===== src/rtl/uart_tx_frame_ctrl_if.sv =====
// UART TX frame controller bus.
// Purpose: bundles the byte request (data, strobe, parity config) and the
//          frame-sequencing outputs between the requester and the controller.
// Signals:
//   P_DATA     parallel byte to transmit
//   Data_Valid transmit request
//   PAR_EN     insert parity bit after the data bits
//   PAR_TYP    0 = even parity, 1 = odd parity
//   mux_sel    TX output-mux select (000 start, 001 data, 010 parity, 011 stop, 101 idle)
//   ser_data   current data bit
//   par_bit    parity of the current/last accepted frame
//   busy       frame in progress (start through stop)
interface uart_tx_frame_ctrl_if #(
    parameter int DATA_WIDTH = 8
);
    logic [DATA_WIDTH-1:0] P_DATA;
    logic                  Data_Valid;
    logic                  PAR_EN;
    logic                  PAR_TYP;
    logic [2:0]            mux_sel;
    logic                  ser_data;
    logic                  par_bit;
    logic                  busy;

    modport master (
        output P_DATA, Data_Valid, PAR_EN, PAR_TYP,
        input  mux_sel, ser_data, par_bit, busy
    );

    modport slave (
        input  P_DATA, Data_Valid, PAR_EN, PAR_TYP,
        output mux_sel, ser_data, par_bit, busy
    );
endinterface


===== src/rtl/uart_tx_frame_ctrl.sv =====
// UART TX frame controller.
// Purpose: accepts a byte on Data_Valid while idle and sequences one frame
//          (start, data LSB-first, optional parity, stop), one bit per CLK.
// Ports:
//   CLK  bit-rate clock, rising edge
//   RST  synchronous reset, active-high
//   bus  uart_tx_frame_ctrl_if.slave (request inputs, mux_sel/ser_data/par_bit/busy)
//
// state  | meaning
// IDLE   | line idle, waiting for Data_Valid
// START  | start bit on the line
// DATA   | data bits, LSB first
// PARITY | parity bit (only when PAR_EN latched)
// STOP   | stop bit, requests ignored
module uart_tx_frame_ctrl #(
    parameter int DATA_WIDTH = 8
) (
    input  logic                 CLK,
    input  logic                 RST,
    uart_tx_frame_ctrl_if.slave  bus
);
    localparam int CW = (DATA_WIDTH > 1) ? $clog2(DATA_WIDTH) : 1;
    localparam logic [CW-1:0] LAST_BIT = CW'(DATA_WIDTH - 1);

    // Encodings equal the mux_sel codes so the select is the state register.
    typedef enum logic [2:0] {
        S_START  = 3'b000,
        S_DATA   = 3'b001,
        S_PARITY = 3'b010,
        S_STOP   = 3'b011,
        S_IDLE   = 3'b101
    } state_t;

    state_t                state_q, state_d;
    logic [DATA_WIDTH-1:0] shift_q, shift_d;
    logic [CW-1:0]         cnt_q, cnt_d;
    logic                  par_en_q, par_en_d;
    logic                  par_bit_q, par_bit_d;

    always_comb begin
        state_d   = state_q;
        shift_d   = shift_q;
        cnt_d     = cnt_q;
        par_en_d  = par_en_q;
        par_bit_d = par_bit_q;
        case (state_q)
            S_IDLE: begin
                if (bus.Data_Valid) begin
                    shift_d   = bus.P_DATA;
                    par_en_d  = bus.PAR_EN;
                    par_bit_d = (^bus.P_DATA) ^ bus.PAR_TYP;
                    state_d   = S_START;
                end
            end
            S_START: begin
                cnt_d   = '0;
                state_d = S_DATA;
            end
            S_DATA: begin
                // Zero fill leaves ser_data at 0 once the byte is out.
                shift_d = {1'b0, shift_q[DATA_WIDTH-1:1]};
                if (cnt_q == LAST_BIT) begin
                    state_d = par_en_q ? S_PARITY : S_STOP;
                end else begin
                    cnt_d = cnt_q + 1'b1;
                end
            end
            S_PARITY: state_d = S_STOP;
            S_STOP:   state_d = S_IDLE;
            default:  state_d = S_IDLE;
        endcase
    end

    always_ff @(posedge CLK) begin
        if (RST) begin
            state_q   <= S_IDLE;
            shift_q   <= '0;
            cnt_q     <= '0;
            par_en_q  <= 1'b0;
            par_bit_q <= 1'b0;
        end else begin
            state_q   <= state_d;
            shift_q   <= shift_d;
            cnt_q     <= cnt_d;
            par_en_q  <= par_en_d;
            par_bit_q <= par_bit_d;
        end
    end

    assign bus.mux_sel  = state_q;
    assign bus.busy     = (state_q != S_IDLE);
    assign bus.ser_data = shift_q[0];
    assign bus.par_bit  = par_bit_q;
endmodule


===== src/flat_wrapper.sv =====
// flat-port wrapper written by rule: the top's interface ports become plain ports
module uart_tx_frame_ctrl_flat 
#(
    parameter int DATA_WIDTH = 8
)
  (CLK, RST, bus_P_DATA, bus_Data_Valid, bus_PAR_EN, bus_PAR_TYP, bus_mux_sel, bus_ser_data, bus_par_bit, bus_busy);
  uart_tx_frame_ctrl_if #(.DATA_WIDTH(DATA_WIDTH)) bus_i ();
  input  logic CLK;
  input  logic RST;
  input wire logic [$bits(bus_i.P_DATA)-1:0] bus_P_DATA;
  input wire logic [$bits(bus_i.Data_Valid)-1:0] bus_Data_Valid;
  input wire logic [$bits(bus_i.PAR_EN)-1:0] bus_PAR_EN;
  input wire logic [$bits(bus_i.PAR_TYP)-1:0] bus_PAR_TYP;
  output wire logic [$bits(bus_i.mux_sel)-1:0] bus_mux_sel;
  output wire logic [$bits(bus_i.ser_data)-1:0] bus_ser_data;
  output wire logic [$bits(bus_i.par_bit)-1:0] bus_par_bit;
  output wire logic [$bits(bus_i.busy)-1:0] bus_busy;
  assign bus_i.P_DATA = bus_P_DATA;
  assign bus_i.Data_Valid = bus_Data_Valid;
  assign bus_i.PAR_EN = bus_PAR_EN;
  assign bus_i.PAR_TYP = bus_PAR_TYP;
  assign bus_mux_sel = bus_i.mux_sel;
  assign bus_ser_data = bus_i.ser_data;
  assign bus_par_bit = bus_i.par_bit;
  assign bus_busy = bus_i.busy;
  uart_tx_frame_ctrl #(.DATA_WIDTH(DATA_WIDTH)) u_core (.CLK(CLK), .RST(RST), .bus(bus_i));
endmodule

===== config.mk =====
export PLATFORM = asap7
export DESIGN_NAME = uart_tx_frame_ctrl_flat
export DESIGN_NICKNAME = d
export VERILOG_FILES = /design/src/rtl/uart_tx_frame_ctrl_if.sv /design/src/rtl/uart_tx_frame_ctrl.sv /design/src/flat_wrapper.sv
export SDC_FILE = /design/constraint.sdc
export NUM_CORES = 1
export LEC_CHECK = 0
export ABC_AREA = 1
export BUFFER_PORTS_ARGS = -buffer_cell BUFx2_ASAP7_75t_R
export CAP_MARGIN = 20
export CELL_PAD_IN_SITES_DETAIL_PLACEMENT = 1
export CELL_PAD_IN_SITES_GLOBAL_PLACEMENT = 1
export CORE_ASPECT_RATIO = 1.75
export CORE_UTILIZATION = 45
export CORNER = BC
export CTS_BUF_LIST = BUFx4_ASAP7_75t_R
export DETAILED_ROUTE_END_ITERATION = 16
export GPL_TIMING_DRIVEN = 1
export PLACE_DENSITY = 0.8
export SLEW_MARGIN = 10
export SYNTH_ARGS = -nofsm -noshare
export SYNTH_HDL_FRONTEND = slang
export SYNTH_SLANG_ARGS = --single-unit

===== constraint.sdc =====
# times in ps, capacitances in fF
create_clock -name CLK -period 200 [get_ports CLK]
set_input_delay 0 -clock CLK [delete_from_list [all_inputs] [get_ports CLK]]
set_output_delay 0 -clock CLK [all_outputs]
set_load 0.5 [all_outputs]

==> results of run 1 <==
## power by group through the flow
stage | Clock, uW | Combinational (uW) | Sequential (uW)
after floorplan | 0 | 331 | 261
after global placement | 0 | 371 | 265
after detailed placement | 0 | 374 | 266
after CTS | 73.7 | 383 | 262
after global routing | 77.4 | 400 | 265
final | 73.0 | 380 | 261
## cells in the final DEF, fill, tap and decap left out, drive strengths merged
cell type | synthesis | layout
AND2 | 5 | 5
OA211 | 9 | 9
AO22 | 2 | 2
OR4 | 1 | 1
AND3 | 1 | 1
OAI21 | 2 | 2
OA21 | 2 | 2
DFFHQN | 16 | 16
NAND2 | 12 | 12
NOR2 | 15 | 15
AOI21 | 4 | 4
AO21 | 11 | 11
BUF | 4 | 37
INV | 13 | 13
XOR2 | 7 | 7
## area by class of cell
type | instances | area share
multi-input cells | 71 | 0.442
flip-flops and latches | 16 | 0.268
repair buffers | 34 | 0.147
well taps | 52 | 0.0871
inverters | 13 | 0.0377
clock buffers | 3 | 0.0176
## stage by stage
stage	area, sq um	setup WS, ps
2_1_floorplan	13.5	23.5
3_3_place_gp	16.1	27.8
3_5_place_dp	16.1	24.7
4_1_cts	17.4	29.0
5_1_grt	17.4	23.7
6_report	17.4	29.3
## flip-flops by register name, summed over array words and instances, names as in the netlist
name                flops
u_core.cnt_q            3
u_core.shift_q          8
u_core.bus.mux_sel      3
u_core.par_en_q         1
u_core.bus.par_bit      1
## path summary, 6_finish.rpt
check,to,start,slack (ps),cells past startpoint
setup / recovery,u_core.cnt_q[2]$_SDFFE_PP0P_,u_core.bus.mux_sel[1]$_SDFFE_PP0P_,29,7
setup reg to reg,u_core.cnt_q[2]$_SDFFE_PP0P_,u_core.bus.mux_sel[1]$_SDFFE_PP0P_,29,7
hold reg to reg,u_core.bus.par_bit$_SDFFE_PP0P_,u_core.bus.par_bit$_SDFFE_PP0P_,46,2
hold / removal,u_core.bus.mux_sel[2]$_SDFFE_PP1P_,RST,3,5
## critical path, stage by stage (launching register included)
cell and delay [ps]:
DFFHQNx1_ASAP7_75t_R 49, INVx5_ASAP7_75t_R 11, NOR2x2_ASAP7_75t_R 15, NAND2x2_ASAP7_75t_R 19, NOR2x2_ASAP7_75t_R 17, AOI21x1_ASAP7_75t_R 18, AO21x1_ASAP7_75t_R 19, AND2x4_ASAP7_75t_R 14
## timing repair
item | in CTS | in global routing
setup buffers | 0 | 0
hold endpoints to repair | 13 | 0
hold buffers | 14 | 0
gates resized for setup | 0 | 0
## layer usage
| metal | vias up | part of all wire | track usage |
|---|---|---|---|
| M1 | 405 | - | - |
| M2 | 510 | 0.32 | 0.103 |
| M4 | 12 | 0.055 | 0.0220 |
| M3 | 34 | 0.57 | 0.145 |
| M5 | 0 | 0.043 | 0.0292 |
| M7 | - | 0 | 0 |
| M6 | 0 | 0 | 0 |
## cell families (layout without fill, tap and decap cells)
kind of cell	after synthesis	in the layout	share of synthesized area
compound gates	30	30	0.236
xor+xnor	7	7	0.0833
buf+inv	17	50	0.0823
flops	16	16	0.346
simple gates	34	34	0.252
==> metrics.md, run 1 <==
| Metric | Value |
|---|---|
| Detailed-routed wire length on M3 | `147 um` |
| DR iter-0 viols | `12` |
| Count of synthesis-stage warnings from yosys | `1` |
| Startpoint kind of the worst setup timing path | `flop` |
| Fraction of layout instances using a drive strength above 1 | `0.504` |
| H-tree Lvls | `1` |
| Time the final worst path needs with I/O delays and setup | `171 ps` |
| Number of max-cap violations | `0` |
| Count of antenna-violating nets left after detailed routing | `0` |
| Netlist Area Pre-Place | `13.5 sq um` |
| Die Area | `56.7 sq um` |
| CTS Sinks | `16` |
| Pwr dens | `41000 mW/mm^2` |
| Input/output buffers | `18` |
| Synth area leader | `DFFHQNx1_ASAP7_75t_R` |
| Number of unique standard cell types used by synthesis | `22` |
| Number of buffers added by the clock tree synthesis step | `3` |
| Max Transition Viols Final | `0` |
| Run status | `finished clean` |
| DRT Wirelength | `256 um` |
| Data arrival, critical path | `201 ps` |
| Total routing resource utilization after global routing | `0.0629` |
| Cell leakage power | `0.0102 uW` |
| Max-slew headroom at the worst pin | `0.791` |
| Gate count of the mapped netlist | `104` |
| Number of endpoints failing setup at the final stage | `0` |
| Number of rows in the core area | `26` |
| Design internal power | `428 uW` |
| M4 wire len | `14 um` |
| Final worst hold slack | `2.97 ps` |
| Leading register cell type out of synthesis | `DFFHQNx1_ASAP7_75t_R` |
| Worst path required time | `230 ps` |
| Switching share of power | `0.401` |
| Fin nets | `152` |
| Final Hold Violating Endpoints | `0` |
| Wire length of the first global-routing pass | `441 um` |
| Inst Count DP | `172` |
| Final core occ | `0.604` |
| CP max FO | `4` |
| Wire length per cell after detailed routing | `1.35 um` |
| Wire length on M2 | `81 um` |
| Placer congestion estimate | `0.518` |
| Clock slew at reported path FFs | `14 ps` |
| Bufs on Longest Clock Path | `2` |
| Total of flip-flops plus latches after synthesis | `16` |
| Tcrit/Tclk final | `0.854` |
| Via count of the first global-routing pass | `1082` |
| Remaining routing DRC violations | `0` |
| Async set or reset register ratio after synthesis | `0` |
| Power after layout | `715 uW` |
| Tightest Pin Transition | `66.8 ps` |
| Library cell with the highest instance count after synthesis | `DFFHQNx1_ASAP7_75t_R` |
| Post-synth top area share | `0.346` |
| Num ports | `19` |
| Latest clock arrival within the worst-skew pair | `37 ps` |
| RSZ-0062 raised after global routing | `false` |
| Core box area | `28.8 sq um` |
| Average vias per placed instance | `5.08` |
| DP HPWL | `196 um` |
| Starting density of the core | `0.468` |
| Fraction of power consumed by sequential logic | `0.366` |
| Highest ir drop seen on vdd | `9.57 mV` |
| Fill cell total of the finished layout | `232` |
| Combinational cell fraction of total power | `0.532` |
| Worst min path class | `input port to flop` |
| List of most frequent post-synthesis cells | `DFFHQNx1_ASAP7_75t_R, AO21x1_ASAP7_75t_R, NOR2x1_ASAP7_75t_R` |
| Final standard cell count with taps included and fillers excluded | `189` |
| Syn-to-layout area delta | `29.2%` |
| Width of the die | `6.14 um` |
| Max Freq | `5860 MHz` |
| Setup TNS Final | `0 ps` |
| Relative contribution of the clock network to total power | `0.102` |
| Die Span Y | `9.24 um` |
| Area taken by multi-input logic gates | `7.70 sq um` |
| N_diodes | `0` |
| CTS tree | `done` |
| Final setup skew | `1.36 ps` |
| Vias post-DR | `961` |
| Psw | `286 uW` |
| Net count after synthesis | `117` |
| Avg Inst Size Synth | `0.130 sq um` |
| Number of detailed-routing iterations run before antenna repair | `2` |
| Worst setup EP type | `flop` |
| Area contributors post-synth | `DFFHQNx1_ASAP7_75t_R, XOR2x2_ASAP7_75t_R, OA211x2_ASAP7_75t_R, AO21x1_ASAP7_75t_R, NOR2x1_ASAP7_75t_R` |
| Storage cell area | `4.67 sq um` |
| Pin count of the biggest net entering global routing | `16` |
| Class of the most critical setup path | `flop to flop` |
| Grt ovf | `0` |
| Share of synthesized area occupied by flip-flops and latches | `0.346` |
| Master cell of the clock root buffer | `BUFx4_ASAP7_75t_R` |
Power figures use the tool's default switching activity.
==> run 2: changes to the inputs <==
Settings changed: SETUP_SLACK_MARGIN set to 40.0.
==> run 2 against run 1 <==
Against the previous run:
- die area stayed put
- combinational power is 9.7% higher
- utilization is 2.1 points higher
- largest power group unchanged
- largest cell class unchanged
- critical path depth stayed put
- flip-flop and latch count stayed put
- sequential power hardly changed
- cell count is 2.6% higher
==> metrics.md, run 2 (same netlist as run 1, synthesis figures left out) <==
| Metric | Value |
|---|---|
| Class of the most critical setup path | `flop to flop` |
| Relative contribution of the clock network to total power | `0.098` |
| Combinational cell fraction of total power | `0.552` |
| Input/output buffers | `18` |
| Number of buffers added by the clock tree synthesis step | `3` |
| Wire length per cell after detailed routing | `1.41 um` |
| M4 wire len | `16 um` |
| Average vias per placed instance | `5.12` |
| CP max FO | `8` |
| Detailed-routed wire length on M3 | `156 um` |
| Data arrival, critical path | `197 ps` |
| Final worst hold slack | `2.82 ps` |
| Run status | `finished clean` |
| Final setup skew | `1.74 ps` |
| Time the final worst path needs with I/O delays and setup | `160 ps` |
| Vias post-DR | `993` |
| Worst path required time | `236 ps` |
| CTS Sinks | `16` |
| Number of detailed-routing iterations run before antenna repair | `2` |
| Setup TNS Final | `0 ps` |
| Total routing resource utilization after global routing | `0.0657` |
| Worst min path class | `input port to flop` |
| Most frequent standard cell in the layout excluding fill and tap cells | `BUFx2_ASAP7_75t_R` |
| Pwr dens | `41900 mW/mm^2` |
| Highest ir drop seen on vdd | `10.5 mV` |
| Cell leakage power | `0.0108 uW` |
| Tightest Pin Transition | `64.9 ps` |
| Count of antenna-violating nets left after detailed routing | `0` |
| Starting density of the core | `0.468` |
| Max reg flops | `8` |
| Max Transition Viols Final | `0` |
| DP HPWL | `195 um` |
| Number of rows in the core area | `26` |
| RSZ-0062 raised after global routing | `true` |
| H-tree Lvls | `1` |
| Tcrit/Tclk final | `0.800` |
| Most flops, register | `u_core.shift_q` |
| Design internal power | `453 uW` |
| N_diodes | `0` |
| Number of max-cap violations | `0` |
| Final core occ | `0.626` |
| Core box area | `28.8 sq um` |
| Most used cells in the layout excluding fill and tap cells | `BUFx2_ASAP7_75t_R, DFFHQNx1_ASAP7_75t_R, AO21x1_ASAP7_75t_R, INVx1_ASAP7_75t_R, NAND2x1_ASAP7_75t_R` |
| Latest clock arrival within the worst-skew pair | `37 ps` |
| Switching share of power | `0.400` |
| Max-slew headroom at the worst pin | `0.797` |
| Num ports | `19` |
| Number of endpoints failing setup at the final stage | `0` |
| Grt ovf | `0` |
| DR iter-0 viols | `21` |
| Syn-to-layout area delta | `33.8%` |
| Master cell of the clock root buffer | `BUFx4_ASAP7_75t_R` |
| Clock slew at reported path FFs | `14 ps` |
| Worst setup EP type | `flop` |
| Die Span Y | `9.24 um` |
| Die Area | `56.7 sq um` |
| Startpoint kind of the worst setup timing path | `flop` |
| Wire length of the first global-routing pass | `460 um` |
| Psw | `302 uW` |
| Fraction of power consumed by sequential logic | `0.350` |
| CTS tree | `done` |
| Pin count of the biggest net entering global routing | `16` |
| Fin nets | `157` |
| Final Hold Violating Endpoints | `0` |
| Via count of the first global-routing pass | `1072` |
| Width of the die | `6.14 um` |
| Placer congestion estimate | `0.502` |
| Bufs on Longest Clock Path | `2` |
| Max Freq | `6250 MHz` |
| DRT Wirelength | `274 um` |
| Fraction of layout instances using a drive strength above 1 | `0.542` |
| Wire length on M2 | `91 um` |
| Remaining routing DRC violations | `0` |
==> run 2: cell count changes in the layout (fill, tap and decap cells not counted) <==
| cell | delta |
|---|---|
| BUFx3_ASAP7_75t_R | +3 |
| DFFHQNx1_ASAP7_75t_R | -1 |
| NOR2x1_ASAP7_75t_R | -2 |
| DFFHQNx2_ASAP7_75t_R | +1 |
| BUFx6f_ASAP7_75t_R | +1 |
| NOR2x2_ASAP7_75t_R | +2 |
| BUFx2_ASAP7_75t_R | +1 |
==> run 2: per-layer routing <==
metal  GRT usage  vias up  share of wire
M2         0.115      532           0.33
M7             0        -              0
M4        0.0220       14          0.058
M6             0        0              0
M3         0.150       32           0.57
M5        0.0270        0          0.036
M1             -      415              -
==> run 2: layout make-up <==
cell class / count / area (sq um)
Fill cell: 234 / 10.8
Timing Repair Buffer: 39 / 3.05
Sequential cell: 16 / 4.68
Inverter: 13 / 0.656
Multi-Input combinational cell: 71 / 7.81
Clock buffer: 3 / 0.306
Tap cell: 52 / 1.52
==> run 2: power groups by stage <==
| stage | clock (uW) | sequential (uW) | combinational, uW |
|---|---|---|---|
| 6_report | 73.8 | 264 | 417 |
| 5_1_grt | 77.1 | 267 | 438 |
| 4_1_cts | 74.5 | 262 | 407 |
| 3_5_place_dp | 0 | 267 | 372 |
| 3_3_place_gp | 0 | 265 | 368 |
| 2_1_floorplan | 0 | 261 | 330 |
==> run 2: what timing repair did <==
item,in CTS,in global routing
pin swaps,4,2
endpoints found under the setup margin,10,10
hold endpoints to repair,12,0
gates cloned,1,0
setup buffers,3,0
resized for setup,1,5
hold buffers,15,0
==> run 2: path summary, 6_finish.rpt <==
check	cells after the start	start	to	slack, ps
max	7	u_core.bus.mux_sel[1]$_SDFFE_PP0P_	u_core.shift_q[6]$_SDFFE_PP0P_	40
min	5	RST	u_core.bus.mux_sel[2]$_SDFFE_PP1P_	3
max reg2reg	7	u_core.bus.mux_sel[1]$_SDFFE_PP0P_	u_core.shift_q[6]$_SDFFE_PP0P_	40
min reg2reg	2	u_core.bus.par_bit$_SDFFE_PP0P_	u_core.bus.par_bit$_SDFFE_PP0P_	47
==> run 2: per-stage QoR <==
stage	worst slack (ps)	power, uW	area, sq um	instances
final	40.0	754	18.0	194
after global routing	33.6	782	18.0	194
after CTS	40.2	744	17.8	194
after detailed placement	28.0	638	16.1	172
after global placement	30.4	633	16.1	172
after floorplan	26.9	591	13.5	104
==> run 2: worst max-delay path, cell delays in order (launching register included) <==
cell and delay, ps:
DFFHQNx2_ASAP7_75t_R 49, INVx5_ASAP7_75t_R 9, NOR2x2_ASAP7_75t_R 13, NAND2x2_ASAP7_75t_R 18
BUFx6f_ASAP7_75t_R 21, NOR2x2_ASAP7_75t_R 8, AO21x1_ASAP7_75t_R 17, OA211x2_ASAP7_75t_R 22
